==> src/rtl/row_render_seq.sv <==
// rtl/row_render_seq.sv - row renderer: span test, bit-serial v-step divider, texture DDA and shading
// Optional macro ROW_RENDER_SEQ_CLIP_EN: pre-steps v so walls taller than the view start clipped.
module row_render_seq #(
    parameter int H_VIEW     = 640,
    parameter int HPOS_W     = 10,
    parameter int SIZE_W     = 11,
    parameter int TEX_BITS   = 6,
    parameter int WALL_BITS  = 2,
    parameter int COLOR_BITS = 2
) (
    input  logic                            clk,
    input  logic                            reset_n,
    input  logic                            load,
    input  logic [WALL_BITS-1:0]            wall,
    input  logic                            side,
    input  logic [SIZE_W-1:0]               size,
    input  logic [TEX_BITS-1:0]             texu,
    output logic                            busy,
    input  logic                            pix_en,
    input  logic [HPOS_W-1:0]               hpos,
    output logic [WALL_BITS+2*TEX_BITS-1:0] tex_addr,
    input  logic [3*COLOR_BITS-1:0]         tex_data,
    output logic [3*COLOR_BITS-1:0]         rgb,
    output logic                            hit,
    output logic [TEX_BITS-1:0]             texv
);
    localparam int HALF  = H_VIEW / 2;
    localparam int W     = SIZE_W + TEX_BITS + 1;
    localparam int DW    = SIZE_W + 1;
    localparam int RW    = SIZE_W + 2;
    localparam int AW    = TEX_BITS + 1;
    localparam int TAW   = WALL_BITS + 2 * TEX_BITS;
    localparam int CW    = 3 * COLOR_BITS;
    localparam int CNT_W = $clog2(W);
    localparam logic [W-1:0] STEP_DVD = W'(1) << TEX_BITS;

    typedef enum logic [1:0] {IDLE, DIV_STEP, DIV_PRE, READY} state_t;

    state_t               state_q, state_d;
    logic [WALL_BITS-1:0] wall_q;
    logic                 side_q;
    logic [SIZE_W-1:0]    size_q;
    logic [TEX_BITS-1:0]  texu_q;
    logic [W-1:0]         dvd_q, dvd_d;
    logic [DW-1:0]        rem_q, rem_d;
    logic [CNT_W-1:0]     cnt_q, cnt_d;
    logic [AW-1:0]        qs_q, qs_d, acc_q, acc_d;
    logic [DW-1:0]        rs_q, rs_d, frac_q, frac_d;

    logic [TAW-1:0]       tex_addr_q;
    logic                 hit1_q, side1_q, hit_q;
    logic [TEX_BITS-1:0]  texv1_q, texv_q;
    logic [CW-1:0]        rgb_q, shaded;

    logic [RW-1:0]        dvs_ext, trial, frac_sum;
    logic                 ge, carry, div_last, in_span, pix_hit;
    logic [AW:0]          acc_sum;
    logic [TEX_BITS-1:0]  texv_now;
    logic signed [RW-1:0] s_size, s_hpos, span_lo, span_hi;

    // One restoring step: dividend bits shift out the top, quotient bits shift in below.
    assign dvs_ext  = {1'b0, size_q, 1'b0};
    assign trial    = {rem_q, dvd_q[W-1]};
    assign ge       = trial >= dvs_ext;
    assign div_last = cnt_q == CNT_W'(W - 1);

    assign frac_sum = {1'b0, frac_q} + {1'b0, rs_q};
    assign carry    = frac_sum >= dvs_ext;
    assign acc_sum  = {1'b0, acc_q} + {1'b0, qs_q} + {{AW{1'b0}}, carry};
    assign texv_now = acc_q[AW-1] ? {TEX_BITS{1'b1}} : acc_q[TEX_BITS-1:0];

    // A zero-height wall has no span at all, not a one-pixel sliver at the centre.
    assign s_size  = $signed(RW'(size_q));
    assign s_hpos  = $signed(RW'(hpos));
    assign span_lo = $signed(RW'(HALF)) - s_size;
    assign span_hi = $signed(RW'(HALF)) + s_size;
    assign in_span = (size_q != '0) &&
                     ((size_q > SIZE_W'(HALF)) || ((s_hpos >= span_lo) && (s_hpos <= span_hi)));
    assign pix_hit = (state_q == READY) && pix_en && in_span;

`ifdef ROW_RENDER_SEQ_CLIP_EN
    logic [SIZE_W-1:0] clip_k;
    assign clip_k = size_q - SIZE_W'(HALF);
`endif

    always_comb begin
        state_d = state_q;
        dvd_d   = dvd_q;
        rem_d   = rem_q;
        cnt_d   = cnt_q;
        qs_d    = qs_q;
        rs_d    = rs_q;
        acc_d   = acc_q;
        frac_d  = frac_q;
        case (state_q)
            DIV_STEP: begin
                dvd_d = {dvd_q[W-2:0], ge};
                rem_d = ge ? DW'(trial - dvs_ext) : DW'(trial);
                cnt_d = cnt_q + CNT_W'(1);
                if (div_last) begin
                    qs_d    = AW'({dvd_q[W-2:0], ge});
                    rs_d    = ge ? DW'(trial - dvs_ext) : DW'(trial);
                    state_d = READY;
                    acc_d   = '0;
                    frac_d  = '0;
`ifdef ROW_RENDER_SEQ_CLIP_EN
                    if (size_q > SIZE_W'(HALF)) begin
                        state_d = DIV_PRE;
                        dvd_d   = {1'b0, clip_k, {TEX_BITS{1'b0}}};
                        rem_d   = '0;
                        cnt_d   = '0;
                    end
`endif
                end
            end
`ifdef ROW_RENDER_SEQ_CLIP_EN
            DIV_PRE: begin
                dvd_d = {dvd_q[W-2:0], ge};
                rem_d = ge ? DW'(trial - dvs_ext) : DW'(trial);
                cnt_d = cnt_q + CNT_W'(1);
                if (div_last) begin
                    acc_d   = AW'({dvd_q[W-2:0], ge});
                    frac_d  = ge ? DW'(trial - dvs_ext) : DW'(trial);
                    state_d = READY;
                end
            end
`endif
            READY: begin
                if (pix_hit) begin
                    frac_d = carry ? DW'(frac_sum - dvs_ext) : DW'(frac_sum);
                    acc_d  = acc_sum[AW] ? {AW{1'b1}} : acc_sum[AW-1:0];
                end
            end
            default: ;
        endcase
        if (load) begin
            state_d = (size == '0) ? READY : DIV_STEP;
            dvd_d   = STEP_DVD;
            rem_d   = '0;
            cnt_d   = '0;
            acc_d   = '0;
            frac_d  = '0;
        end
    end

    always_comb begin
        shaded = '0;
        for (int c = 0; c < 3; c++) begin
            shaded[c*COLOR_BITS +: COLOR_BITS] = side1_q ? tex_data[c*COLOR_BITS +: COLOR_BITS]
                                                         : tex_data[c*COLOR_BITS +: COLOR_BITS] >> 1;
        end
    end

    always_ff @(posedge clk or negedge reset_n) begin
        if (!reset_n) begin
            state_q    <= IDLE;
            wall_q     <= '0;
            side_q     <= 1'b0;
            size_q     <= '0;
            texu_q     <= '0;
            dvd_q      <= '0;
            rem_q      <= '0;
            cnt_q      <= '0;
            qs_q       <= '0;
            rs_q       <= '0;
            acc_q      <= '0;
            frac_q     <= '0;
            tex_addr_q <= '0;
            hit1_q     <= 1'b0;
            side1_q    <= 1'b0;
            texv1_q    <= '0;
            hit_q      <= 1'b0;
            texv_q     <= '0;
            rgb_q      <= '0;
        end else begin
            state_q <= state_d;
            dvd_q   <= dvd_d;
            rem_q   <= rem_d;
            cnt_q   <= cnt_d;
            qs_q    <= qs_d;
            rs_q    <= rs_d;
            acc_q   <= acc_d;
            frac_q  <= frac_d;
            if (load) begin
                wall_q <= wall;
                side_q <= side;
                size_q <= size;
                texu_q <= texu;
            end
            // Pixel pipeline: address stage, then shade stage fed by the ROM texel.
            if (pix_en) begin
                tex_addr_q <= {wall_q, texu_q, pix_hit ? texv_now : {TEX_BITS{1'b0}}};
            end
            hit1_q  <= pix_hit;
            side1_q <= side_q;
            texv1_q <= pix_hit ? texv_now : '0;
            hit_q   <= hit1_q;
            texv_q  <= texv1_q;
            rgb_q   <= hit1_q ? shaded : '0;
        end
    end

    assign busy     = (state_q == DIV_STEP) || (state_q == DIV_PRE);
    assign tex_addr = tex_addr_q;
    assign hit      = hit_q;
    assign texv     = texv_q;
    assign rgb      = rgb_q;

endmodule

==> config.mk <==
export PLATFORM = asap7
export DESIGN_NAME = row_render_seq
export DESIGN_NICKNAME = d
export VERILOG_FILES = /design/src/rtl/row_render_seq.sv
export SDC_FILE = /design/constraint.sdc
export NUM_CORES = 1
export LEC_CHECK = 0
export ABC_AREA = 0
export BUFFER_PORTS_ARGS = -buffer_cell BUFx2_ASAP7_75t_R
export CORE_AREA = 1 1 18.4 18.6
export CORNER = BC
export DETAILED_ROUTE_END_ITERATION = 6
export DIE_AREA = 0 0 19.4 19.6
export GPL_ROUTABILITY_DRIVEN = 0
export SLEW_MARGIN = 0
export SYNTH_ARGS = -nofsm -noshare
export SYNTH_HDL_FRONTEND = slang
export SYNTH_SLANG_ARGS = --single-unit
==> constraint.sdc <==
# times in ps, capacitances in fF
create_clock -name clk -period 685 [get_ports clk]
set_input_delay 34.25 -clock clk [delete_from_list [all_inputs] [get_ports clk]]
set_output_delay 34.25 -clock clk [all_outputs]
set_load 2 [all_outputs]
==> flow_summary_export.csv, run 1 <==
group,metric,value,unit
status,outcome,"complete, no violations",
die,ioPinCount,68,
detailed_routing,drt_iter0_markers,326,
power,power_leakage,80.1,nW
placement,port_buffers,67,
synthesis,syn_area,135,um2
cells_and_area,design_area,152,um2
sta,relSlewSlack,0.334,
sta,finalCriticalPeriod,574,ps
sta,tightest_slew,213,ps
worst_setup_path,cpMostUsedCell,"MAJx2",
detailed_routing,wl_m4,178,um
power,fin_total_pwr,0.000665,W
worst_setup_path,path_delay_family,"adder cells",
synthesis,synth-async-reset-ratio,1.00,
cts,cts_buffers,17,
cts,clock-sinks,130,
synthesis,synth-seq-area-share,0.366,
worst_setup_path,required,740,ps
placement,dp.cells,1233,
sta,tns,0,ps
cells_and_area,layout-drive-gt1-share,0.328,
worst_setup_path,r2r_cells,23,
grt,grt_pass1_wl,4380,um
detailed_routing,firstDrtPassIters,3,
worst_setup_path,crit_path_top_delay_cell,"DFFASRHQNx1",
die,dieWidth,19.4,um
die,row_count,64,
synthesis,synth-seq-cells,130,
worst_setup_path,cp_num_buf_inv,2,
synthesis,synth_cells,963,
cells_and_area,nNetsFinal,1210,
cts,htreeDepth,4,
synthesis,yosysWarnings,1,
detailed_routing,vias,9532,
placement,placed_cell_area,144,um2
cells_and_area,stdcell_count,1304,
worst_hold_path,min_path_type,"in2reg",
synthesis,ys.flop_type,"DFFASRHQNx1",
detailed_routing,m3_length,1350,um
synthesis,ys_types,51,
sta,period_share,0.838,
die,coreArea,300,um2
cts,cts.clk_slew.worst_paths,13,ps
sta,fin_ws,111,ps
cts,clock_latency,63,ps
grt,grt_max_degree,72,
placement,pre_cts_slack,118,ps
synthesis,syn_area_per_cell,0.140,um2
sta,clock.fmax,1.74,GHz
cts,cts_buffer_depth,2,
worst_setup_path,cp.depth,23,
sta,fin_skew,6.43,ps
power,peakVddDrop,2.01,mV
detailed_routing,ant_nets,0,
sta,slew_violations,0,
worst_setup_path,crit_path_max_incr_delay,57,ps
cells_and_area,syn_to_final_growth,13.2,%
sta,finalHoldViolations,0,
power,p_per_area,4360,nW/um2
worst_hold_path,min_path_cells,3,
worst_setup_path,cp.arrival,629,ps
die,design.die.area,380,um2
worst_setup_path,cp_max_fo,14,
grt,grt_usage,0.0894,
detailed_routing,route.detailed.drc,0,
cts,cts-root-buf,"BUFx4",
run,drv_cap,0,
sta,rsz0062_at_grt,"false",
worst_setup_path,worst-setup-path-type,"reg2reg",
sta,setup_violations,0,
detailed_routing,wl,2800,um
worst_setup_path,crit_chain,"OR2x2 -> FAx1 -> XNOR2x2 -> XNOR2x2 -> FAx1 -> MAJx2 -> OA211x2 -> NOR3x1 -> OA31x2 -> AOI211x1 -> OR3x2 -> INVx3 -> FAx1 -> INVx1 -> MAJx2 -> MAJx2 -> MAJx2 -> MAJx2 -> MAJx2 -> AO21x1 -> OAI21x1 -> OA21x2 -> AO21x1",
worst_setup_path,critPathCaptureType,"flip-flop",
cells_and_area,antenna_cells,0,
grt,grt_pass1_vias,8463,
detailed_routing,wirelength_m2,1220,um
die,die_y,19.6,um
grt,grt_overflow,0,
die,start_util,0.450,
placement,dp_hpwl,2040,um
worst_setup_path,start_kind,"flip-flop",
detailed_routing,avgRoutedWirePerCell,2.15,um
detailed_routing,via_per_inst,7.31,
cts,cts_tree,"done",
==> layer usage <==
layer,share of wire,global-route usage
M7,0,0
M6,0,0
M4,0.064,0.0169
M2,0.43,0.228
M3,0.48,0.175
M5,0.018,0.0158
==> power by group <==
group | internal, W | switching, W | total, W | leakage (nW)
sequential | 0.000194 | 0.0000167 | 0.000211 | 13.7
clock | 0.000177 | 0.000132 | 0.000309 | 4.73
combinational | 0.0000691 | 0.0000761 | 0.000145 | 61.7
==> logic make-up (layout without fill, tap and decap cells) <==
family                     Yosys count  after routing  share of synthesized area
AOI/OAI and AO/OA                  280            280                      0.254
xor gates and xnor gates            62             62                     0.0743
adders and majority gates           32             32                     0.0350
buffers and inverters              171            255                     0.0742
DFF                                130            130                      0.366
other                                1            130                   0.000325
and+or+nand+nor                    287            287                      0.196
==> cell usage after synthesis (8+ instances only) <==
library cell / n / area (um2)
AND2x2: 59 / 5.16
AND3x1: 39 / 3.41
AND4x1: 8 / 0.816
AO21x1: 78 / 6.82
AO221x1: 17 / 2.48
AO22x1: 19 / 2.49
AO32x1: 8 / 0.933
AOI21x1: 31 / 3.62
BUFx2: 41 / 2.99
DFFASRHQNx1: 130 / 49.3
INVx1: 113 / 4.94
MAJx2: 25 / 3.28
NAND2x1: 66 / 5.77
NOR2x1: 41 / 3.59
NOR3x1: 8 / 1.28
OA211x2: 26 / 3.03
OA21x2: 28 / 2.86
OAI21x1: 19 / 2.22
OAI22x1: 10 / 1.46
OR2x2: 15 / 1.31
OR3x1: 30 / 2.62
OR4x1: 8 / 0.816
XNOR2x2: 38 / 6.09
XOR2x2: 20 / 3.21
==> cell usage in the layout (no fill, tap or decap), types with 3 or more instances in the layout <==
master	n
AND2x2	59
AND3x1	39
AND4x1	8
AND5x1	3
AO211x2	7
AO21x1	78
AO221x1	17
AO22x1	19
AO31x2	5
AO32x1	8
AOI211x1	5
AOI21x1	31
AOI221x1	3
AOI22x1	7
BUFx10	16
BUFx2	106
BUFx3	3
DFFASRHQNx1	130
FAx1	7
INVx1	113
INVx5	7
MAJx2	25
NAND2x1	66
NOR2x1	41
NOR3x1	8
OA211x2	26
OA21x2	28
OA22x2	3
OA31x2	7
OAI21x1	19
OAI22x1	10
OR2x2	15
OR3x1	30
OR3x2	3
OR4x1	8
OR5x1	4
TIEHIx1	130
XNOR2x1	3
XNOR2x2	38
XOR2x2	20
==> timing repair <==
action	CTS	global route
hold endpoints to repair	29	0
setup buffers	0	0
gates resized for setup	0	0
endpoints found under the setup margin	0	0
hold buffers	39	0
==> flip-flops by register name, summed over array words and instances, names as in the netlist, 7 cells and up <==
name,flops
dvd_q,18
tex_addr,14
frac_q,12
rem_q,12
rs_q,12
size_q,11
acc_q,7
qs_q,7
==> layout make-up <==
| type | instances | area (um2) |
|---|---|---|
| fillers | 1637 | 147 |
| tie cells | 130 | 5.69 |
| clock buffers | 21 | 4.08 |
| repair buffers | 108 | 7.92 |
| multi-input cells | 661 | 75.3 |
| flip-flops and latches | 130 | 49.3 |
| well taps | 128 | 3.73 |
| inverters | 115 | 5.07 |
| clock inverters | 11 | 1.31 |
==> metrics by stage <==
stage	utilization	hold WS (ps)
floorplan	-	17.3
global placement	0.481	31.1
detailed placement	0.481	31.1
CTS	0.509	0.639
global route	0.509	0.628
finish	0.509	1.92
==> tightest hold or removal path, cell delays in order <==
cell and delay (ps):
BUFx2 23, NAND2x1 8, OA21x2 12
==> worst paths after layout <==
path,startpoint,to,slack (ps)
worst max-delay path,frac_q[0],acc_q[0],111
worst min-delay path,pix_en,tex_addr[11],2
worst max register to register,frac_q[0],acc_q[0],111
worst min register to register,texv1_q[5],texv[5],28
max in group asynchronous,reset_n,acc_q[0],521
min in group asynchronous,reset_n,size_q[1],3
(Power assumes the default switching activity.)
==> run 2, diff against run 1 <==
--- a/config.mk
+++ b/config.mk
@@ -5,13 +5,14 @@
 export SDC_FILE = /design/constraint.sdc
 export NUM_CORES = 1
 export LEC_CHECK = 0
-export ABC_AREA = 0
+export ABC_AREA = 1
 export BUFFER_PORTS_ARGS = -buffer_cell BUFx2_ASAP7_75t_R
-export CORE_AREA = 1 1 18.4 18.6
+export CORE_AREA = 1 1 18.3 18.5
 export CORNER = BC
 export DETAILED_ROUTE_END_ITERATION = 6
-export DIE_AREA = 0 0 19.4 19.6
+export DIE_AREA = 0 0 19.3 19.5
 export GPL_ROUTABILITY_DRIVEN = 0
+export PLACE_DENSITY = 0.66
 export SLEW_MARGIN = 0
 export SYNTH_ARGS = -nofsm -noshare
 export SYNTH_HDL_FRONTEND = slang
==> constraint.sdc (replaced) <==
# times in ps, capacitances in fF
create_clock -name clk -period 473 [get_ports clk]
set_input_delay 23.65 -clock clk [delete_from_list [all_inputs] [get_ports clk]]
set_output_delay 23.65 -clock clk [all_outputs]
set_load 2 [all_outputs]
==> run 2 against run 1 <==
  * Maximum frequency is 25% higher
  * Total power is 87% higher
  * Cell count is 10% higher
  * Design area is 3.7% higher
  * Synthesized cell count is 3.8% higher
  * Sequential share of layout area is 1.1 points lower
  * Largest cell class unchanged
  * Die area is 1.0% lower
  * Worst setup slack worse by 96 ps
  * Register-to-register slack worse by 96 ps
  * Critical endpoint is now acc_q[2]
  * Core utilization is 2.2 points higher
  * Non-clock buffer count is 73 higher
==> flow_summary_export.csv, run 2 <==
group,metric,value,unit
worst_setup_path,critPathCaptureType,"flip-flop",
synthesis,synth_cells,1000,
power,p_per_area,7870,nW/um2
worst_hold_path,min_path_type,"in2reg",
worst_setup_path,crit_path_top_delay_cell,"DFFASRHQNx1",
power,pwr-share-seq,0.270,
synthesis,syn_area_per_cell,0.132,um2
grt,grt_pass1_vias,8440,
synthesis,synthAdderAreaFrac,0.0148,
cells_and_area,top_register,"dvd_q",
die,design.die.area,376,um2
synthesis,synthTopCellsByArea,"DFFASRHQNx1 37%, NAND2x1 8.9%, OAI21x1 7.2%, NOR2x1 7.0%, INVx1 5.7%",
cells_and_area,largest_reg_flops,18,
sta,tns,0,ps
cells_and_area,mostFrequentLayoutCells,"170 x INVx1, 149 x BUFx2, 134 x NAND2x1",
cells_and_area,antenna_cells,0,
sta,setup_violations,0,
cts,clock-sinks,130,
synthesis,yosysWarnings,1,
synthesis,synth_xor_area_frac,0.0585,
synthesis,ys.flop_type,"DFFASRHQNx1",
cts,htreeDepth,4,
synthesis,synth_comb_area_leader,"simple AND/OR/NAND/NOR gates",
sta,fin_hold_ws,4.65,ps
cts,cts_tree,"done",
cts,cts-root-buf,"BUFx4",
power,comb_power_share,0.379,
die,ioPinCount,68,
detailed_routing,m3_length,1290,um
grt,grt_usage,0.0842,
synthesis,yosysMostFrequentCell,"INVx1",
worst_setup_path,r2r_end,"acc_q[2]",
power,swShare,0.417,
sta,finalCriticalPeriod,458,ps
worst_setup_path,start_kind,"flip-flop",
worst_hold_path,hold_path_end,"state_q[1]",
grt,grt_pass1_wl,4050,um
detailed_routing,ant_nets,0,
cells_and_area,final_core_util,0.531,
status,outcome,"complete, no violations",
worst_setup_path,crit_path_max_incr_delay,53,ps
synthesis,synth-async-reset-ratio,1.00,
detailed_routing,via_per_inst,6.29,
synthesis,synth.top_cell.area_share,0.374,
power,p_switching,0.000519,W
detailed_routing,drt_iter0_markers,179,
worst_setup_path,worst-setup-path-type,"reg2reg",
die,start_util,0.443,
cts,cts.clk_slew.worst_paths,12,ps
placement,port_buffers,67,
die,die_y,19.5,um
detailed_routing,wl,2510,um
synthesis,syn_area,132,um2
detailed_routing,wl_m4,174,um
synthesis,synth-seq-area-share,0.374,
power,p_int,0.000725,W
sta,tightest_slew,174,ps
power,pwr-share-clk,0.351,
cells_and_area,nNetsFinal,1342,
detailed_routing,avgRoutedWirePerCell,1.75,um
worst_setup_path,cpMostUsedCell,"AOI21x1",
grt,grt_overflow,0,
sta,period_share,0.968,
worst_setup_path,cp.arrival,506,ps
worst_setup_path,rrSetupSlack,15,ps
detailed_routing,route.detailed.drc,0,
power,power_leakage,82.9,nW
cts,clock_latency,65,ps
worst_setup_path,cp_num_buf_inv,2,
cts,cts_buffer_depth,2,
synthesis,synth_simple_gate_area_frac,0.252,
synthesis,ys_types,44,
power,peakVddDrop,3.35,mV
run,drv_cap,0,
synthesis,synth-seq-cells,130,
synthesis,synthTopCellsByCount,"172 x INVx1, 134 x NAND2x1, 130 x DFFASRHQNx1",
sta,fin_skew,6.94,ps
die,dieWidth,19.3,um
sta,clock.fmax,2.18,GHz
synthesis,synth_largest_area_cell,"DFFASRHQNx1",
die,row_count,64,
worst_setup_path,required,521,ps
sta,finalHoldViolations,0,
cells_and_area,syn_to_final_growth,19.8,%
synthesis,synth_compound_area_frac,0.218,
worst_hold_path,min_path_cells,5,
worst_setup_path,r2r_start,"rs_q[0]",
detailed_routing,vias,9027,
sta,relSlewSlack,0.458,
worst_hold_path,min_from,"size[10]",
sta,slew_violations,0,
grt,grt_max_degree,131,
worst_setup_path,crit_chain,"NOR2x2 -> INVx2 -> FAx1 -> NOR2x1 -> FAx1 -> NOR2x1 -> AOI21x1 -> AOI21x1 -> INVx2 -> NAND2x1 -> AOI21x1 -> NAND2x1 -> AOI21x1 -> AOI21x1 -> FAx1 -> OA21x2 -> AO21x2 -> AO221x1 -> OAI21x1 -> OA21x2 -> MAJx2 -> AND2x2 -> OAI21x1",
worst_setup_path,r2r_cells,23,
die,coreArea,298,um2
detailed_routing,wirelength_m2,990,um
placement,dp_hpwl,1850,um
worst_setup_path,cp_max_fo,6,
cells_and_area,layout_commonest_cell,"INVx1",
detailed_routing,firstDrtPassIters,4,
worst_setup_path,path_delay_family,"compound AO/OA/AOI/OAI gates",
cells_and_area,layout-drive-gt1-share,0.272,
cts,cts_buffers,17,
## run 2: cell count changes in the layout (fill, tap and decap cells not counted), sizes merged, moves of 21 or more
cell   previous run  this run
OAI21            19        81
NOR2             41       109
AND2             59        36
AOI21            31        63
OA211            26         3
OR3              33         1
BUF             129       199
XNOR2            41        16
MAJ              25         4
INV             125       187
NAND2            67       149
AND3             39        15
## run 2: tightest hold or removal path: cells and delay by family
kind	cells	cell delay [ps]
buffers and inverters	2	22
AO/OA/AOI/OAI	2	21
AND/OR/NAND/NOR	1	12
## run 2: power groups by stage
stage | clock network (W) | logic, W | registers [W]
5_1_grt | 0.000456 | 0.000493 | 0.000337
3_5_place_dp | 0 | 0.000451 | 0.000342
3_3_place_gp | 0 | 0.000448 | 0.000341
2_1_floorplan | 0 | 0.000399 | 0.000336
6_report | 0.000437 | 0.000472 | 0.000335
4_1_cts | 0.000443 | 0.000468 | 0.000336
## run 2: cells by family after synthesis
logic type / count (synthesis)
xor+xnor: 48
simple gates: 341
buf+inv: 211
flops: 130
other cells: 1
fa+ha+maj: 11
compound gates: 258
## run 2: timing repair
item	in CTS	in global routing
hold buffers	82	1
endpoints found under the setup margin	0	6
endpoints found under the hold margin	65	32
setup buffers	0	9
resized for setup	0	2
## run 2: final cells by class
type,instances,area (um2)
Tap cell,128,3.73
Tie cell,130,5.69
Sequential cell,130,49.3
Clock buffer,18,3.54
Multi-Input combinational cell,658,71.6
Inverter,177,7.92
Fill cell,1616,140
Timing Repair Buffer,181,14.0
Clock inverter,14,2.27
## run 2: layer usage
layer,part of all wire,vias up,GRT usage
M5,0.023,0,0.0185
M4,0.069,56,0.0187
M7,0,-,0
M1,-,3592,-
M3,0.51,343,0.176
M6,0,0,0
M2,0.39,5036,0.197
## run 2: per-stage QoR
| stage | instances | power (W) | setup WS, ps | area [um2] |
|---|---|---|---|---|
| detailed placement | 1311 | 0.000792 | 6.77 | 145 |
| finish | 1436 | 0.00124 | 14.9 | 158 |
| global placement | 1311 | 0.000789 | 13.4 | 145 |
| CTS | 1425 | 0.00125 | 6.86 | 157 |
| floorplan | 1129 | 0.000735 | 2.18 | 138 |
| global route | 1436 | 0.00129 | -5.07 | 158 |
## run 2: worst max-delay path by stage
| stage | cells after the start | start | slack [ps] | to |
|---|---|---|---|---|
| finish | 23 | rs_q[0] | 15 | acc_q[2] |
| global placement | 23 | rs_q[0] | 13 | acc_q[0] |
| global route | 23 | rs_q[0] | -5 | acc_q[2] |
| CTS | 23 | rs_q[0] | 7 | acc_q[2] |
| floorplan | 23 | rs_q[0] | 2 | acc_q[0] |
| detailed placement | 23 | rs_q[0] | 7 | acc_q[2] |
==> run 3, diff against run 2 <==
--- a/config.mk
+++ b/config.mk
@@ -7,10 +7,10 @@
 export LEC_CHECK = 0
 export ABC_AREA = 1
 export BUFFER_PORTS_ARGS = -buffer_cell BUFx2_ASAP7_75t_R
-export CORE_AREA = 1 1 18.3 18.5
+export CORE_AREA = 1 1 23.3 14.6
 export CORNER = BC
 export DETAILED_ROUTE_END_ITERATION = 6
-export DIE_AREA = 0 0 19.3 19.5
+export DIE_AREA = 0 0 24.3 15.6
 export GPL_ROUTABILITY_DRIVEN = 0
 export PLACE_DENSITY = 0.66
 export SLEW_MARGIN = 0
==> run 3 against run 2 <==
  * Critical endpoint is now acc_q[5]
  * Non-clock buffer count increased by 1
  * Cell count decreased by 1.9%
  * Largest cell class unchanged
  * Highest routed layer unchanged
  * Count of clock-buffer cells in the layout increased by 2
  * Clock skew increased by 3.3 ps
  * Combinational power about the same
  * Largest power group is now the clock network
==> flow_summary_export.csv, run 3 (same netlist as run 2, synthesis figures left out) <==
group,metric,value,unit
status,outcome,"complete, no violations",
power,p_per_area,8830,nW/um2
cells_and_area,mostFrequentLayoutCells,"170 x INVx1, 147 x BUFx2, 134 x NAND2x1",
cts,clock-sinks,130,
worst_setup_path,crit_path_max_incr_delay,51,ps
sta,tns,0,ps
power,swShare,0.386,
worst_setup_path,path_delay_family,"compound AO/OA/AOI/OAI gates",
cells_and_area,layout-drive-gt1-share,0.273,
worst_setup_path,cpMostUsedCell,"AOI21x1",
cts,cts_buffer_depth,2,
worst_setup_path,r2r_end,"acc_q[5]",
power,p_int,0.000859,W
worst_setup_path,cp_max_fo,6,
grt,grt_pass1_vias,8258,
worst_hold_path,hold_path_end,"rgb[2]",
detailed_routing,route.detailed.drc,0,
worst_setup_path,rrSetupSlack,16,ps
detailed_routing,vias,9397,
cells_and_area,top_register,"dvd_q",
sta,relSlewSlack,0.326,
worst_setup_path,r2r_start,"frac_q[0]",
power,p_switching,0.000540,W
cts,cts-root-buf,"BUFx8",
worst_setup_path,r2r_cells,23,
detailed_routing,firstDrtPassIters,4,
sta,fin_skew,10.2,ps
cells_and_area,design_area,158,um2
sta,finalCriticalPeriod,457,ps
placement,dp.cells,1284,
detailed_routing,via_per_inst,6.67,
detailed_routing,ant_nets,0,
cells_and_area,final_core_util,0.527,
die,ioPinCount,68,
worst_setup_path,worst-setup-path-type,"reg2reg",
grt,grt_pass1_wl,4230,um
worst_hold_path,min_path_cells,4,
worst_setup_path,start_kind,"flip-flop",
worst_setup_path,crit_path_top_delay_cell,"DFFASRHQNx1",
worst_setup_path,required,516,ps
sta,finalHoldViolations,0,
run,drv_cap,0,
power,pwr-share-clk,0.421,
power,comb_power_share,0.338,
cells_and_area,largest_reg_flops,18,
cells_and_area,nNetsFinal,1343,
die,design.die.area,379,um2
grt,grt_max_degree,59,
sta,period_share,0.966,
worst_setup_path,critPathCaptureType,"flip-flop",
cts,cts_tree,"done",
placement,dp_hpwl,2030,um
power,peakVddDrop,4.42,mV
cts,cts.clk_slew.worst_paths,11,ps
sta,tightest_slew,216,ps
cts,cts_buffers,17,
die,die_y,15.6,um
worst_hold_path,min_from,"tex_data[2]",
cells_and_area,fillers,1494,
sta,rsz0062_at_grt,"true",
grt,grt_usage,0.0882,
sta,clock.fmax,2.19,GHz
placement,placed_cell_area,144,um2
cells_and_area,seqCellArea,49.3,um2
sta,setup_violations,0,
cells_and_area,stdcell_count,1409,
cts,clock_latency,65,ps
die,coreArea,300,um2
worst_setup_path,cp.arrival,500,ps
sta,slew_violations,0,
worst_setup_path,crit_chain,"NOR2x2 -> INVx2 -> FAx1 -> NOR2x1 -> FAx1 -> NOR2x1 -> AOI21x1 -> AOI21x1 -> INVx2 -> NAND2x1 -> AOI21x1 -> NAND2x1 -> AOI21x1 -> AOI21x1 -> FAx1 -> OA21x2 -> AO21x2 -> AO221x1 -> OAI21x1 -> OA21x2 -> MAJx2 -> AND2x2 -> OAI21x1",
worst_hold_path,min_path_type,"in2reg",
cells_and_area,multi_input_area,71.6,um2
cells_and_area,layout_commonest_cell,"INVx1",
grt,grt_overflow,0,
power,pwr-share-seq,0.241,
die,row_count,50,
worst_setup_path,cp_num_buf_inv,2,
detailed_routing,avgRoutedWirePerCell,1.90,um
cells_and_area,syn_to_final_growth,20.1,%
placement,port_buffers,67,
cts,htreeDepth,4,
detailed_routing,wl,2680,um
detailed_routing,drt_iter0_markers,169,
power,power_leakage,85.1,nW
die,dieWidth,24.3,um
die,start_util,0.439,
cells_and_area,antenna_cells,0,
## run 3: power by group through the flow
stage	logic (W)	clock network, W	registers, W
floorplan	0.000399	0	0.000336
CTS	0.000471	0.000595	0.000337
detailed placement	0.000454	0	0.000342
finish	0.000473	0.000590	0.000337
global route	0.000496	0.000612	0.000339
global placement	0.000452	0	0.000342
## run 3: worst reg2reg max path, stage by stage (launching register included)
cell	delay (ps)
DFFASRHQNx1	51
NOR2x2	12
INVx2	8
FAx1	41
NOR2x1	21
FAx1	27
NOR2x1	14
AOI21x1	14
AOI21x1	15
INVx2	10
NAND2x1	8
AOI21x1	13
NAND2x1	11
AOI21x1	15
AOI21x1	16
FAx1	27
OA21x2	24
AO21x2	17
AO221x1	20
OAI21x1	11
OA21x2	18
MAJx2	23
AND2x2	18
OAI21x1	8
## run 3: layout make-up
cell class,count,share of cell area
clock buffers,20,0.0365
clock inverters,12,0.00856
multi-input cells,658,0.452
repair buffers,182,0.0871
flip-flops and latches,130,0.311
tie cells,130,0.0359
inverters,177,0.0500
well taps,100,0.0184
## run 3: stage by stage
stage | worst slack, ps | power [W] | hold WS, ps
after floorplan | 2.18 | 0.000735 | 6.75
after CTS | 15.4 | 0.00140 | 0.503
final | 16.0 | 0.00140 | 0.194
after detailed placement | 13.3 | 0.000796 | 31.1
after global placement | 20.6 | 0.000794 | 31.0
after global routing | -4.00 | 0.00145 | 0.266
## run 3: repair_timing
item                                    4_1_cts  5_1_grt
gates resized for setup                       0        2
hold buffers                                 78        2
endpoints found under the setup margin        0        6
hold endpoints to repair                     47        2
setup buffers                                 0       13
## run 3: worst max-delay path by stage
stage / from / endpoint / slack, ps / cells after the start
final: frac_q[0] / acc_q[5] / 16 / 23
after global routing: frac_q[0] / acc_q[1] / -4 / 23
after CTS: frac_q[0] / acc_q[1] / 15 / 23
after detailed placement: frac_q[0] / acc_q[1] / 13 / 23
after global placement: frac_q[0] / acc_q[2] / 21 / 23
after floorplan: rs_q[0] / acc_q[0] / 2 / 23
## run 3: layer usage
metal  vias to the layer above  part of all wire  global-route usage  routed length, um
M2                        5248              0.47               0.253               1260
M5                           0             0.016              0.0160                 44
M1                        3593                 -                   -                  -
M6                           0                 0                   0                  0
M4                          47              0.11              0.0282                299
M3                         509              0.40               0.141               1080
M7                           -                 0                   0                  0
